[config.mk]
export PLATFORM = ihp-sg13g2
export DESIGN_NAME = axis_packet_emitter
export DESIGN_NICKNAME = d
export VERILOG_FILES = /design/src/rtl/axis_pkt_pkg.sv /design/src/rtl/axis_out_reg.sv /design/src/rtl/axis_packet_emitter.sv
export SDC_FILE = /design/constraint.sdc
export NUM_CORES = 1
export LEC_CHECK = 0
export ABC_AREA = 1
export BUFFER_PORTS_ARGS = -buffer_cell sg13g2_buf_2
export CAP_MARGIN = 20
export CORE_UTILIZATION = 58
export DETAILED_ROUTE_END_ITERATION = 16
export GPL_ROUTABILITY_DRIVEN = 1
export HOLD_SLACK_MARGIN = 0.08
export PLACE_DENSITY = 0.82
export SLEW_MARGIN = 30
export SYNTH_ARGS = -nofsm -noshare
export SYNTH_HDL_FRONTEND = slang
export SYNTH_SLANG_ARGS = --single-unit
[constraint.sdc]
create_clock -name clk -period 2.3 [get_ports clk]
set_input_delay 0.46 -clock clk [delete_from_list [all_inputs] [get_ports clk]]
set_output_delay 0.46 -clock clk [all_outputs]
set_load 0.02 [all_outputs]
[src/rtl/axis_pkt_pkg.sv]
// Shared types, parameter defaults and header slicing helper for the packet emitter.
package axis_pkt_pkg;

  localparam int DEF_DATA_W    = 32;
  localparam int DEF_HDR_BEATS = 4;
  localparam int DEF_LEN_W     = 8;

  // Upper bounds for the width-generic helper below.
  localparam int MAX_DATA_W = 64;
  localparam int MAX_HDR_W  = 1024;

  typedef enum logic [1:0] {
    IDLE    = 2'd0,
    HDR     = 2'd1,
    PAYLOAD = 2'd2
  } state_e;

  // Beat idx of a header of 'beats' slices of 'dw' bits; beat 0 is the MSB slice.
  function automatic logic [MAX_DATA_W-1:0] hdr_beat(input logic [MAX_HDR_W-1:0] hdr,
                                                     input int idx,
                                                     input int beats,
                                                     input int dw);
    logic [MAX_HDR_W-1:0] sh;
    sh = hdr >> ((beats - 1 - idx) * dw);
    return sh[MAX_DATA_W-1:0] & ({MAX_DATA_W{1'b1}} >> (MAX_DATA_W - dw));
  endfunction

endpackage

[src/rtl/axis_out_reg.sv]
// Registered AXI-Stream output stage: a new beat enters only when the slot is empty or draining.
module axis_out_reg
  import axis_pkt_pkg::*;
#(
  parameter int DATA_W = DEF_DATA_W
) (
  input  logic              clk,
  input  logic              rst,
  input  logic              push_i,
  input  logic [DATA_W-1:0] data_i,
  input  logic              user_i,
  input  logic              last_i,
  input  logic              ready_i,
  output logic              load_o,
  output logic [DATA_W-1:0] tdata_o,
  output logic              tvalid_o,
  output logic              tuser_o,
  output logic              tlast_o
);

  logic              vld_q;
  logic [DATA_W-1:0] data_q;
  logic              user_q;
  logic              last_q;

  assign load_o = !vld_q || ready_i;

  // Payload fields only change on a push, so they stay put across stalls.
  always_ff @(posedge clk) begin
    if (!rst) begin
      vld_q  <= 1'b0;
      data_q <= '0;
      user_q <= 1'b0;
      last_q <= 1'b0;
    end else if (load_o) begin
      vld_q <= push_i;
      if (push_i) begin
        data_q <= data_i;
        user_q <= user_i;
        last_q <= last_i;
      end
    end
  end

  assign tdata_o  = data_q;
  assign tvalid_o = vld_q;
  assign tuser_o  = user_q;
  assign tlast_o  = last_q;

endmodule

[src/rtl/axis_packet_emitter.sv]
// Serialises a header word and a counted payload stream into one AXI-Stream packet.
module axis_packet_emitter
  import axis_pkt_pkg::*;
#(
  parameter int DATA_W    = DEF_DATA_W,
  parameter int HDR_BEATS = DEF_HDR_BEATS,
  parameter int LEN_W     = DEF_LEN_W
) (
  input  logic                        clk,
  input  logic                        rst,
  input  logic                        hdr_valid,
  output logic                        hdr_ready,
  input  logic [HDR_BEATS*DATA_W-1:0] hdr_data,
  input  logic [LEN_W-1:0]            payload_len,
  input  logic [DATA_W-1:0]           s_tdata,
  input  logic                        s_tvalid,
  output logic                        s_tready,
  output logic [DATA_W-1:0]           m_tdata,
  output logic                        m_tvalid,
  input  logic                        m_tready,
  output logic                        m_tuser,
  output logic                        m_tlast,
  output logic                        busy
);

  localparam int IDX_W = (HDR_BEATS > 1) ? $clog2(HDR_BEATS) : 1;

  state_e                      state_q, state_d;
  logic [HDR_BEATS*DATA_W-1:0] hdr_q, hdr_d;
  logic [LEN_W-1:0]            len_q, len_d;
  logic [LEN_W-1:0]            rem_q, rem_d;
  logic [IDX_W-1:0]            idx_q, idx_d;

  logic              load;
  logic              push;
  logic [DATA_W-1:0] p_data;
  logic              p_user, p_last;
  logic              hdr_rdy_c, s_rdy_c;

  // In IDLE the beat comes straight from the offered header; later from the latched copy.
  logic [MAX_DATA_W-1:0] beat_w;
  int                    beat_idx;
  assign beat_idx = (state_q == IDLE) ? 0 : int'(idx_q);
  assign beat_w   = hdr_beat(MAX_HDR_W'((state_q == IDLE) ? hdr_data : hdr_q),
                             beat_idx, HDR_BEATS, DATA_W);

  generate
    if (DATA_W < MAX_DATA_W) begin : g_beat_pad
      logic unused_pad;
      assign unused_pad = ^beat_w[MAX_DATA_W-1:DATA_W];
    end
  endgenerate

  always_ff @(posedge clk) begin
    if (!rst) begin
      state_q <= IDLE;
      hdr_q   <= '0;
      len_q   <= '0;
      rem_q   <= '0;
      idx_q   <= '0;
    end else begin
      state_q <= state_d;
      hdr_q   <= hdr_d;
      len_q   <= len_d;
      rem_q   <= rem_d;
      idx_q   <= idx_d;
    end
  end

  always_comb begin
    state_d   = state_q;
    hdr_d     = hdr_q;
    len_d     = len_q;
    rem_d     = rem_q;
    idx_d     = idx_q;
    push      = 1'b0;
    p_data    = '0;
    p_user    = 1'b0;
    p_last    = 1'b0;
    hdr_rdy_c = 1'b0;
    s_rdy_c   = 1'b0;
    case (state_q)
      IDLE: begin
        hdr_rdy_c = load;
        if (hdr_valid && load) begin
          push   = 1'b1;
          p_data = beat_w[DATA_W-1:0];
          p_user = 1'b1;
          p_last = (HDR_BEATS == 1) && (payload_len == '0);
          hdr_d  = hdr_data;
          len_d  = payload_len;
          rem_d  = payload_len;
          idx_d  = IDX_W'(1);
          if (HDR_BEATS > 1)            state_d = HDR;
          else if (payload_len != '0)   state_d = PAYLOAD;
        end
      end
      HDR: begin
        if (load) begin
          push   = 1'b1;
          p_data = beat_w[DATA_W-1:0];
          idx_d  = idx_q + IDX_W'(1);
          if (idx_q == IDX_W'(HDR_BEATS - 1)) begin
            p_last  = (len_q == '0);
            state_d = (len_q != '0) ? PAYLOAD : IDLE;
          end
        end
      end
      PAYLOAD: begin
        s_rdy_c = load;
        if (s_tvalid && load) begin
          push   = 1'b1;
          p_data = s_tdata;
          rem_d  = rem_q - LEN_W'(1);
          if (rem_q == LEN_W'(1)) begin
            p_last  = 1'b1;
            state_d = IDLE;
          end
        end
      end
      default: state_d = IDLE;
    endcase
  end

  // Ready strobes are forced low while reset is held so every output reads 0 then.
  assign hdr_ready = rst && hdr_rdy_c;
  assign s_tready  = rst && s_rdy_c;
  assign busy      = (state_q != IDLE) || m_tvalid;

  axis_out_reg #(.DATA_W(DATA_W)) u_out (
    .clk      (clk),
    .rst      (rst),
    .push_i   (push),
    .data_i   (p_data),
    .user_i   (p_user),
    .last_i   (p_last),
    .ready_i  (m_tready),
    .load_o   (load),
    .tdata_o  (m_tdata),
    .tvalid_o (m_tvalid),
    .tuser_o  (m_tuser),
    .tlast_o  (m_tlast)
  );

endmodule
==> summary.md, run 1 <==
| Metric | Value |
|---|---|
| Sw frac | `22.03%` |
| DR vias/cell | `5.318` |
| Most common cell after layout, fill and taps aside | `o21ai_1` |
| PortBufs | `210` |
| Clock Power Share | `32.6%` |
| Critical Path RT | `2540 ps` |
| Final HPWL DP | `33.46 mm` |
| Setup WS post-layout | `608.9 ps` |
| Reg power frac | `52.2%` |
| Dpl cells | `1729` |
| Slowest CP cell | `dfrbpq_1` |
| Worst path cell trace | `nand2_2, nand3_1, buf_1, buf_1, buf_1, buf_1, buf_1, buf_1, o21ai_1, a21oi_1` |
| TNS Setup | `0 ps` |
| Pre-Repair DR Iteration Count | `4` |
| Final hold viol count | `0` |
| Seq/Total Area, Yosys | `50.18%` |
| Starting Density | `58.65%` |
| Hold endpoint | `hdr_q[125]` |
| Layout Cells excl Fill | `1787` |
| Cell Area, Placed | `21260 um2` |
| PnR Total Power | `9.478 mW` |
| Share of layout cells above drive strength 1 | `15.05%` |
| WL Metal2 | `20.84 mm` |
| Violated checks | `fanout limit` |
| Power Dens Cells | `415.5 nW/um2` |
| Family with the most delay on the worst path | `buffers and inverters` |
| Violation count after the first detailed-route iteration | `571` |
| Max-fanout violation count | `1` |
| Static leakage | `612.1 nW` |
| Die area | `44310 um2` |
| Vias | `9504` |
| Final worst path period share | `73.53%` |
| # Taps | `0` |
| Post-CTS Setup Inserts | `0` |
| Routed len/inst | `23.09 um` |
| Yosys warning total | `1` |
| Max Slew Vio Count | `0` |
| CTS tree | `done` |
| Crit path DAT | `1930 ps` |
| Synthesized cell area | `17870 um2` |
| Utilization after layout | `74.87%` |
| Sink Count | `183` |
| Int Pwr | `7.389 mW` |
| Syn Inst Count | `1293` |
| Clock Skew | `4.590 ps` |
| Rows | `46` |
| Core Area | `30460 um2` |
| Clk pin slew, worst setup/hold paths | `30 ps` |
| Overflow after GRT | `0` |
| Worst slew margin | `86.01%` |
| H-Tree Depth | `5` |
| Bufs and invs on worst path | `6` |
| Most numerous cell on the critical path | `buf_1` |
| Critical Setup Path Class | `reg -> reg` |
| Ant diodes | `0` |
| HP Class | `in -> reg` |
| DR WL Metal4 | `1.209 mm` |
| Crit path capture type | `flip-flop` |
| RSZ-0062 raised after global routing | `no` |
| Max incr delay on CP | `210 ps` |
| CP Launch Type | `flip-flop` |
| Worst Setup SP | `u_out.tvalid_o` |
| Logic pwr share | `15.2%` |
| Status | `finished with violations` |
| Total Routing Usage GR | `12.36%` |
| Top Ports | `211` |
| Final GP Congestion | `0.5688` |
| Most frequent cells in the layout | `o21ai_1 (225), buf_2 (211), a21oi_1 (184), dfrbpq_1 (183), tiehi (183)` |
| Finished layout cell area | `22810 um2` |
| Routed wire length on Metal3 | `19.19 mm` |
| Hold path startpoint | `hdr_data[125]` |
| Post_cts resized | `0` |
| Clk buf depth | `3` |
| CTS Root Cell | `buf_8` |
| Switch Pwr | `2.088 mW` |
| Drt total wl | `41.27 mm` |
| Chip Height | `210.5 um` |
| DRC | `0` |
| Clock latency on the worst-skew pair | `370 ps` |
| Vias in the first global route | `9639` |
| Synth-to-Final Area Change | `27.66%` |
| Largest net degree at the start of global routing | `17` |
| Layout Nets | `1953` |
| R2R Path Start | `u_out.tvalid_o` |
| Die W | `210.5 um` |
| First-pass GRT wire length | `63.68 mm` |
| ANT nets after route | `0` |
| Setup WS pre-CTS | `296.1 ps` |
| Synth unique cells | `26` |
| Max FO, Critical Path | `7` |
| Num CTS Buffers | `49` |
| Hold Path Cell Cnt | `3` |
| Yosys reg bits | `183` |
| RR Endpoint | `hdr_q[59]` |
| R2R setup slack | `610 ps` |
| Top achievable clock speed | `591.3 MHz` |
| Initial antenna violation count | `0` |
| Max rail drop VDD | `0.007495 V` |
| Hold slack final | `280.6 ps` |
| Crit path time final | `1691 ps` |
| Max cap viols | `0` |
| Syn Area/Cell | `13.82 um2` |
| Fill cells | `1438` |
| R2R cell count | `10` |
| Worst-Margin Slew | `350.7 ps` |
| CTS Hold Bufs | `0` |
| Final-report setup violation count | `0` |
==> synth_stat cells <==
| master | number | share of area (%) |
|---|---|---|
| a21o_1 | 1 | 0.071 |
| a21oi_1 | 184 | 9.3 |
| a22oi_1 | 3 | 0.18 |
| and2_1 | 1 | 0.051 |
| buf_1 | 53 | 2.2 |
| buf_2 | 35 | 1.8 |
| buf_4 | 4 | 0.32 |
| buf_8 | 4 | 0.53 |
| dfrbpq_1 | 183 | 50 |
| inv_1 | 173 | 5.3 |
| inv_2 | 2 | 0.081 |
| inv_4 | 1 | 0.061 |
| nand2_1 | 143 | 5.8 |
| nand2_2 | 4 | 0.24 |
| nand2b_1 | 8 | 0.41 |
| nand3_1 | 53 | 2.7 |
| nand3b_1 | 1 | 0.071 |
| nand4_1 | 3 | 0.18 |
| nor2_1 | 164 | 6.7 |
| nor2_2 | 2 | 0.12 |
| nor2b_1 | 33 | 1.7 |
| nor3_1 | 10 | 0.51 |
| nor4_1 | 1 | 0.061 |
| o21ai_1 | 225 | 11 |
| tiehi | 1 | 0.041 |
| xnor2_1 | 1 | 0.081 |
==> how the worst max path moves through the flow <==
| stage | end | slack [ps] | cells after the start |
|---|---|---|---|
| floorplan | hdr_ready | 740 | 4 |
| global placement | hdr_q[27] | 380 | 12 |
| detailed placement | hdr_q[59] | 300 | 12 |
| CTS | hdr_q[59] | 630 | 10 |
| global route | u_out.tdata_o[1] | 450 | 12 |
| finish | hdr_q[59] | 610 | 10 |
==> area by class of cell <==
class                   instances  area (um2)  area share, %
multi-input cells             837        7073          31.01
clock inverters                 9       48.99         0.2148
repair buffers                350        2923          12.82
clock buffers                  49        1504          6.595
inverters                     176       967.1          4.240
flip-flops and latches        183        8965          39.30
tie cells                     183        1328          5.823
==> tightest hold or removal path: cells and delay by family <==
family                 cells  cell delay (ps)
AOI/OAI and AO/OA          1               60
buffers and inverters      2              110
==> flip-flops by register name (all words and copies together), names as in the netlist <==
name / flops
hdr_q: 128
u_out.tdata_o: 32
state_q: 2
u_out.tvalid_o: 1
rem_q: 8
idx_q: 2
u_out.tuser_o: 1
u_out.tlast_o: 1
len_q: 8
==> kinds of logic after synthesis <==
logic type | Yosys count | share of synthesized area [%]
simple gates | 423 | 18.48
compound gates | 413 | 21.02
buf+inv | 272 | 10.20
flops | 183 | 50.18
xor+xnor | 1 | 0.08124
other cells | 1 | 0.04062
==> per-layer routing <==
metal,up-vias,GRT usage (%),share of wire (%)
Metal5,-,0,0.075
Metal4,2,0.1298,2.9
Metal3,207,20.40,46
Metal2,4193,29.91,50
Metal1,5102,-,-
==> power groups by stage <==
stage          sequential (mW)  clock (mW)  combinational, mW
2_1_floorplan             4.99           0              0.899
3_3_place_gp              4.97           0               1.37
3_5_place_dp              4.98           0               1.41
4_1_cts                   4.95        3.10               1.42
5_1_grt                   4.97        3.24               1.61
6_report                  4.95        3.09               1.44
No activity file was read; power rests on OpenSTA's default activity.
==> run 2: changes to the inputs <==
--- a/config.mk
+++ b/config.mk
@@ -8,11 +8,11 @@
 export ABC_AREA = 1
 export BUFFER_PORTS_ARGS = -buffer_cell sg13g2_buf_2
 export CAP_MARGIN = 20
-export CORE_UTILIZATION = 58
+export CORE_UTILIZATION = 56
 export DETAILED_ROUTE_END_ITERATION = 16
 export GPL_ROUTABILITY_DRIVEN = 1
 export HOLD_SLACK_MARGIN = 0.08
-export PLACE_DENSITY = 0.82
+export PLACE_DENSITY = 0.79
 export SLEW_MARGIN = 30
 export SYNTH_ARGS = -nofsm -noshare
 export SYNTH_HDL_FRONTEND = slang
==> constraint.sdc (replaced) <==
create_clock -name clk -period 1.6 [get_ports clk]
set_input_delay 0.32 -clock clk [delete_from_list [all_inputs] [get_ports clk]]
set_output_delay 0.32 -clock clk [all_outputs]
set_load 0.02 [all_outputs]
==> run 2 against run 1 <==
The flow still finishes with violations (fanout limit). First-iteration DRC count decreased by 9.1%. Critical path depth down 1. Critical path type unchanged. Non-clock buffer count grew 26.
==> summary.md, run 2 (same netlist as run 1, synthesis figures left out) <==
| Metric | Value |
|---|---|
| Logic pwr share | `15.6% (+0.4 points)` |
| Total Routing Usage GR | `12.36% (about the same)` |
| Post-CTS Setup Inserts | `0 (unchanged)` |
| Largest net degree at the start of global routing | `17 (unchanged)` |
| Finished layout cell area | `23090 um2 (+1.2%)` |
| HP Class | `in -> reg` |
| Die area | `45630 um2 (+3.0%)` |
| WL Metal2 | `21.13 mm (+1.4%)` |
| # Taps | `0 (unchanged)` |
| Die W | `213.6 um (+1.5%)` |
| Final-report setup violation count | `0 (unchanged)` |
| TNS Setup | `0 ps (unchanged)` |
| Switch Pwr | `3.033 mW (+45%)` |
| Synth-to-Final Area Change | `29.24%` |
| Hold slack final | `134.9 ps (-145.7 ps)` |
| Max rail drop VDD | `0.008539 V (+14%)` |
| Final hold viol count | `0 (unchanged)` |
| CTS Hold Bufs | `0 (unchanged)` |
| Final HPWL DP | `34.48 mm (+3.0%)` |
| Vias | `9762 (+2.7%)` |
| Max-fanout violation count | `1 (unchanged)` |
| Power Dens Cells | `593.1 nW/um2 (+43%)` |
| DRC | `0 (unchanged)` |
| RSZ-0062 raised after global routing | `no` |
| Vias in the first global route | `9878 (+2.5%)` |
| Share of layout cells above drive strength 1 | `15.89% (+0.83 points)` |
| Clk buf depth | `3 (unchanged)` |
| Critical Path RT | `1850 ps (-690 ps)` |
| Worst-Margin Slew | `299.6 ps (-51.09 ps)` |
| Overflow after GRT | `0 (unchanged)` |
| Starting Density | `57.70% (-0.95 points)` |
| Max incr delay on CP | `190 ps (-20 ps)` |
| Most common cell after layout, fill and taps aside | `o21ai_1` |
| Clock Skew | `3.460 ps (-1.129 ps)` |
| Slowest CP cell | `dfrbpq_1` |
| H-Tree Depth | `5 (unchanged)` |
| Top reg by flops | `hdr_q` |
| Max FO, Critical Path | `8 (+1)` |
| Critical Setup Path Class | `reg -> reg` |
| Status | `finished with violations` |
| Sw frac | `22.15% (+0.11 points)` |
| Routed wire length on Metal3 | `20.05 mm (+4.5%)` |
| Rows | `46 (unchanged)` |
| Most frequent cells in the layout | `o21ai_1 (225), buf_2 (222), a21oi_1 (184), dfrbpq_1 (183), tiehi (183)` |
| Int Pwr | `10.66 mW (+44%)` |
| Initial antenna violation count | `0 (unchanged)` |
| Worst slew margin | `88.05% (+2.0 points)` |
| Ant diodes | `0 (unchanged)` |
| Top Ports | `211 (unchanged)` |
| Max cap viols | `0 (unchanged)` |
| Core Area | `30960 um2 (+1.6%)` |
| Chip Height | `213.6 um (+1.5%)` |
| Clk pin slew, worst setup/hold paths | `30 ps (about the same)` |
| Sink Count | `183 (unchanged)` |
| Worst path cell trace | `nor2_2, nand3_1, buf_2, buf_4, buf_1, buf_1, buf_1, o21ai_1, a21oi_1` |
| Top achievable clock speed | `677.7 MHz (+15%)` |
| Largest register FFs | `128 (unchanged)` |
| Most numerous cell on the critical path | `buf_1` |
| Crit path DAT | `1720 ps (-210 ps)` |
| Layout Nets | `1979 (+1.3%)` |
| Crit path time final | `1476 ps (-215.5 ps)` |
| Fill cells | `1525 (+6.1%)` |
| CP Launch Type | `flip-flop` |
| Num CTS Buffers | `49 (unchanged)` |
| Final GP Congestion | `0.5573 (-2.0%)` |
| CTS tree | `done` |
| Clock latency on the worst-skew pair | `370 ps (about the same)` |
| PortBufs | `210 (unchanged)` |
| Drt total wl | `42.59 mm (+3.2%)` |
| First-pass GRT wire length | `65.02 mm (+2.1%)` |
| ANT nets after route | `0 (unchanged)` |
| Cell Area, Placed | `21520 um2 (+1.3%)` |
| Violation count after the first detailed-route iteration | `519 (-9.1%)` |
| DR vias/cell | `5.384 (+1.2%)` |
| DR WL Metal4 | `1.357 mm (+12%)` |
| Static leakage | `616.5 nW (+0.72%)` |
| Final worst path period share | `92.23% (+19 points)` |
| Pre-Repair DR Iteration Count | `5 (+1)` |
| Reg power frac | `52.0% (-0.2 points)` |
| Max Slew Vio Count | `0 (unchanged)` |
| Clock Power Share | `32.5% (about the same)` |
| Crit path capture type | `flip-flop` |
| CTS Root Cell | `buf_8` |
| Violated checks | `fanout limit` |
| Routed len/inst | `23.49 um (+1.7%)` |
run 2: changes by cell type in the layout (fill, tap and decap cells not counted), sizes merged:
cell,before,now
buf,399,425
run 2: per-layer routing:
metal / GRT usage [%] / part of all wire, % / vias to the layer above
Metal5: 0.04631 / 0.12 / -
Metal3: 20.65 / 47 / 248
Metal2: 29.43 / 50 / 4344
Metal4: 0.1551 / 3.2 / 4
Metal1: - / - / 5166
run 2: path summary, 6_finish.rpt:
path	startpoint	endpoint	slack, ps	cells past startpoint
worst min-delay path	hdr_data[112]	hdr_q[112]	130	3
worst min register to register	hdr_q[10]	hdr_q[10]	280	2
worst max-delay path	state_q[1]	hdr_q[41]	120	9
worst max register to register	state_q[1]	hdr_q[41]	120	9
run 2: critical path: cells and delay by family (launching register included):
family                 cells  cell delay (ps)
DFF                        1              190
buffers and inverters      5              700
AOI/OAI and AO/OA          2              170
and+or+nand+nor            2              290
run 2: final cells by class:
type	count	area [um2]	area share, %
clock inverter	9	48.99	0.2122
multi-input combinational	837	7083	30.68
tie	183	1328	5.752
clock buffer	49	1504	6.514
sequential	183	8965	38.83
inverter	176	967.1	4.188
timing repair buffer	376	3193	13.83
run 2: per-stage QoR:
stage | setup slack (ps) | instances | util (%) | power [mW]
floorplan | 321.4 | 1475 | - | 8.471
global placement | 121.4 | 1754 | 69.49 | 9.162
detailed placement | 27.54 | 1755 | 69.51 | 9.237
CTS | 83.05 | 1813 | 74.53 | 13.69
global route | 2.990 | 1813 | 74.57 | 14.19
finish | 124.4 | 1813 | 74.57 | 13.69
run 2: what timing repair did:
item | in CTS | in global routing
hold endpoints to repair | 0 | 0
gates resized for setup | 0 | 3
endpoints found under the setup margin | 0 | 7
run 2: power by group through the flow:
stage / clock network [mW] / registers [mW] / logic [mW]
2_1_floorplan: 0 / 7.18 / 1.29
6_report: 4.45 / 7.11 / 2.13
4_1_cts: 4.47 / 7.11 / 2.10
3_3_place_gp: 0 / 7.14 / 2.02
3_5_place_dp: 0 / 7.16 / 2.08
5_1_grt: 4.66 / 7.15 / 2.38
==> run 3: changes to the inputs <==
--- a/config.mk
+++ b/config.mk
@@ -8,12 +8,12 @@
 export ABC_AREA = 1
 export BUFFER_PORTS_ARGS = -buffer_cell sg13g2_buf_2
 export CAP_MARGIN = 20
-export CORE_UTILIZATION = 56
+export CORE_UTILIZATION = 58
 export DETAILED_ROUTE_END_ITERATION = 16
 export GPL_ROUTABILITY_DRIVEN = 1
 export HOLD_SLACK_MARGIN = 0.08
-export PLACE_DENSITY = 0.79
-export SLEW_MARGIN = 30
+export PLACE_DENSITY = 0.82
+export SLEW_MARGIN = 20
 export SYNTH_ARGS = -nofsm -noshare
 export SYNTH_HDL_FRONTEND = slang
 export SYNTH_SLANG_ARGS = --single-unit
==> constraint.sdc (replaced) <==
create_clock -name clk -period 1.79 [get_ports clk]
set_input_delay 0.358 -clock clk [delete_from_list [all_inputs] [get_ports clk]]
set_output_delay 0.358 -clock clk [all_outputs]
set_load 0.02 [all_outputs]
==> run 3 against run 2 <==
The run still ends with fanout limit unresolved. Wire length down 3.2%. Global-route usage fell by 0.12 points. Maximum frequency shrank 5.9%. Combinational power shrank 13%. Via count shrank 1.1%. Cell count down 1.1%. Non-clock buffer count down 20. Register-to-register slack improved by 98 ps. Cell area down 0.80%. Clock skew grew 10 ps. Setup slack gained 98 ps. Critical path depth stayed put. Critical path type unchanged.
==> summary.md, run 3 (same netlist as run 1, synthesis figures left out) <==
| Metric | Value |
|---|---|
| Multi-input logic area | `7073 um2 (-0.15%)` |
| Bufs and invs on worst path | `5 (unchanged)` |
| Vias | `9653 (-1.1%)` |
| Clock Power Share | `32.5% (about the same)` |
| Reg power frac | `52.2% (+0.2 points)` |
| Most numerous cell on the critical path | `buf_1` |
| CP Launch Type | `flip-flop` |
| Sw frac | `21.98% (-0.17 points)` |
| ANT nets after route | `0 (unchanged)` |
| Worst-Margin Slew | `241.4 ps (-58.20 ps)` |
| RR Endpoint | `hdr_q[120]` |
| Rows | `46 (unchanged)` |
| Chip Height | `210.5 um (-1.5%)` |
| DR vias/cell | `5.384 (about the same)` |
| Sink Count | `183 (unchanged)` |
| Setup WS pre-CTS | `100.1 ps (+72.58 ps)` |
| Final HPWL DP | `33.38 mm (-3.2%)` |
| Final-report setup violation count | `0 (unchanged)` |
| RSZ-0062 raised after global routing | `no` |
| Crit path DAT | `1820 ps (+100 ps)` |
| Die W | `210.5 um (-1.5%)` |
| Cell Area, Placed | `21350 um2 (-0.80%)` |
| Critical Path Stages | `9 (unchanged)` |
| Post-CTS Setup Inserts | `0 (unchanged)` |
| Overflow after GRT | `0 (unchanged)` |
| Max FO, Critical Path | `8 (unchanged)` |
| Worst Setup SP | `state_q[1]` |
| HP Class | `in -> reg` |
| First-pass GRT wire length | `63.07 mm (-3.0%)` |
| Top Ports | `211 (unchanged)` |
| Num CTS Buffers | `49 (unchanged)` |
| Pre-Repair DR Iteration Count | `4 (-1)` |
| Int Pwr | `9.509 mW (-11%)` |
| Layout Nets | `1959 (-1.0%)` |
| DRC | `0 (unchanged)` |
| Utilization after layout | `75.19% (+0.62 points)` |
| Clk pin slew, worst setup/hold paths | `30 ps (about the same)` |
| Crit path to | `hdr_q[120]` |
| Violated checks | `fanout limit` |
| Finished layout cell area | `22910 um2 (-0.80%)` |
| Routed len/inst | `23.00 um (-2.1%)` |
| Crit path time final | `1567 ps (+91.71 ps)` |
| Setup WS post-layout | `222.7 ps (+98.29 ps)` |
| Top reg by flops | `hdr_q` |
| R2R cell count | `9 (unchanged)` |
| Starting Density | `58.65% (+0.95 points)` |
| Most frequent cells in the layout | `o21ai_1 (225), buf_2 (223), a21oi_1 (184), dfrbpq_1 (183), tiehi (183)` |
| Vias in the first global route | `9744 (-1.4%)` |
| Final hold viol count | `0 (unchanged)` |
| Violation count after the first detailed-route iteration | `557 (+7.3%)` |
| Largest register FFs | `128 (unchanged)` |
| Switch Pwr | `2.678 mW (-12%)` |
| Final GP Congestion | `0.5593 (+0.36%)` |
| Fill cells | `1414 (-7.3%)` |
| CTS Root Cell | `buf_8` |
| CTS tree | `done` |
| R2R setup slack | `220 ps (+100 ps)` |
| Drt total wl | `41.25 mm (-3.2%)` |
| Max incr delay on CP | `190 ps (about the same)` |
| Family with the most delay on the worst path | `buffers and inverters` |
| Final worst path period share | `87.56% (-4.7 points)` |
| Sequential cell area | `8965 um2 (unchanged)` |
| Critical Path RT | `2040 ps (+190 ps)` |
| Hold path startpoint | `hdr_data[99]` |
| Share of layout cells above drive strength 1 | `15.84% (-0.046 points)` |
| Die area | `44310 um2 (-2.9%)` |
| Top achievable clock speed | `638.0 MHz (-5.9%)` |
| Critical Setup Path Class | `reg -> reg` |
| Clk buf depth | `3 (unchanged)` |
| Post_cts resized | `0 (unchanged)` |
| R2R Path Start | `state_q[1]` |
| Core Area | `30460 um2 (-1.6%)` |
| Status | `finished with violations` |
| Worst path cell trace | `nor2_2, nand3_1, buf_1, buf_2, buf_1, buf_1, buf_1, o21ai_1, a21oi_1` |
| Static leakage | `612.6 nW (-0.63%)` |
| Slowest CP cell | `dfrbpq_1` |
| Power Dens Cells | `532.1 nW/um2 (-10%)` |
| # Taps | `0 (unchanged)` |
| Max-fanout violation count | `1 (unchanged)` |
| Clock Skew | `13.64 ps (+10.18 ps)` |
| Total Routing Usage GR | `12.24% (-0.12 points)` |
| Max rail drop VDD | `0.009298 V (+8.9%)` |
| Crit path capture type | `flip-flop` |
| Logic pwr share | `15.3% (-0.3 points)` |
| Largest net degree at the start of global routing | `17 (unchanged)` |
| Clock latency on the worst-skew pair | `380 ps (about the same)` |
| Max Slew Vio Count | `0 (unchanged)` |
| Most common cell after layout, fill and taps aside | `o21ai_1` |
| TNS Setup | `0 ps (unchanged)` |
| Initial antenna violation count | `0 (unchanged)` |
| PortBufs | `210 (unchanged)` |
| Synth-to-Final Area Change | `28.20%` |
| Max cap viols | `0 (unchanged)` |
| Ant diodes | `0 (unchanged)` |
| H-Tree Depth | `5 (unchanged)` |
| CTS Hold Bufs | `0 (unchanged)` |
| Worst slew margin | `90.37% (+2.3 points)` |
## run 3: cell count changes in the layout (fill, tap and decap cells not counted)
| cell | previous run | this run |
|---|---|---|
| nor3_2 | 1 | 0 |
| nor2b_2 | 1 | 0 |
| buf_8 | 35 | 34 |
| buf_1 | 148 | 130 |
| nor3_1 | 9 | 10 |
| buf_4 | 4 | 2 |
| nor2b_1 | 32 | 33 |
| buf_2 | 222 | 223 |
## run 3: worst min-delay path, stage by stage
cell	delay, ps
buf_2	60
inv_1	40
a21oi_1	50
## run 3: power groups by stage
| stage | Clock, mW | Combinational, mW | Sequential [mW] |
|---|---|---|---|
| after CTS | 3.98 | 1.84 | 6.36 |
| after detailed placement | 0 | 1.82 | 6.41 |
| final | 3.96 | 1.86 | 6.36 |
| after global routing | 4.17 | 2.07 | 6.39 |
| after floorplan | 0 | 1.15 | 6.42 |
| after global placement | 0 | 1.77 | 6.39 |
## run 3: through the flow
stage | cells | total power, mW | hold slack (ps)
6_report | 1793 | 12.19 | 169.6
5_1_grt | 1793 | 12.63 | 137.9
4_1_cts | 1793 | 12.18 | 146.3
3_5_place_dp | 1735 | 8.229 | 279.5
3_3_place_gp | 1735 | 8.160 | 274.8
2_1_floorplan | 1475 | 7.572 | 265.9
## run 3: layer usage
layer | routed length [um] | up-vias | global-route usage (%)
Metal2 | 20510 | 4266 | 29.02
Metal5 | 6 | - | 0
Metal1 | - | 5138 | -
Metal4 | 1390 | 3 | 0.1797
Metal3 | 19350 | 246 | 20.60
## run 3: how the worst min path moves through the flow
| stage | end | cells past startpoint |
|---|---|---|
| 6_report | hdr_q[99] | 3 |
| 2_1_floorplan | hdr_q[57] | 2 |
| 4_1_cts | hdr_q[99] | 3 |
| 3_5_place_dp | hdr_q[97] | 2 |
| 3_3_place_gp | hdr_q[100] | 2 |
| 5_1_grt | hdr_q[127] | 3 |
## run 3: final cells by class
class                      instances  area share (%)
timing repair buffer             356           13.18
sequential                       183           39.14
tie                              183           5.798
inverter                         176           4.222
multi-input combinational        837           30.88
clock buffer                      49           6.567
clock inverter                     9          0.2139
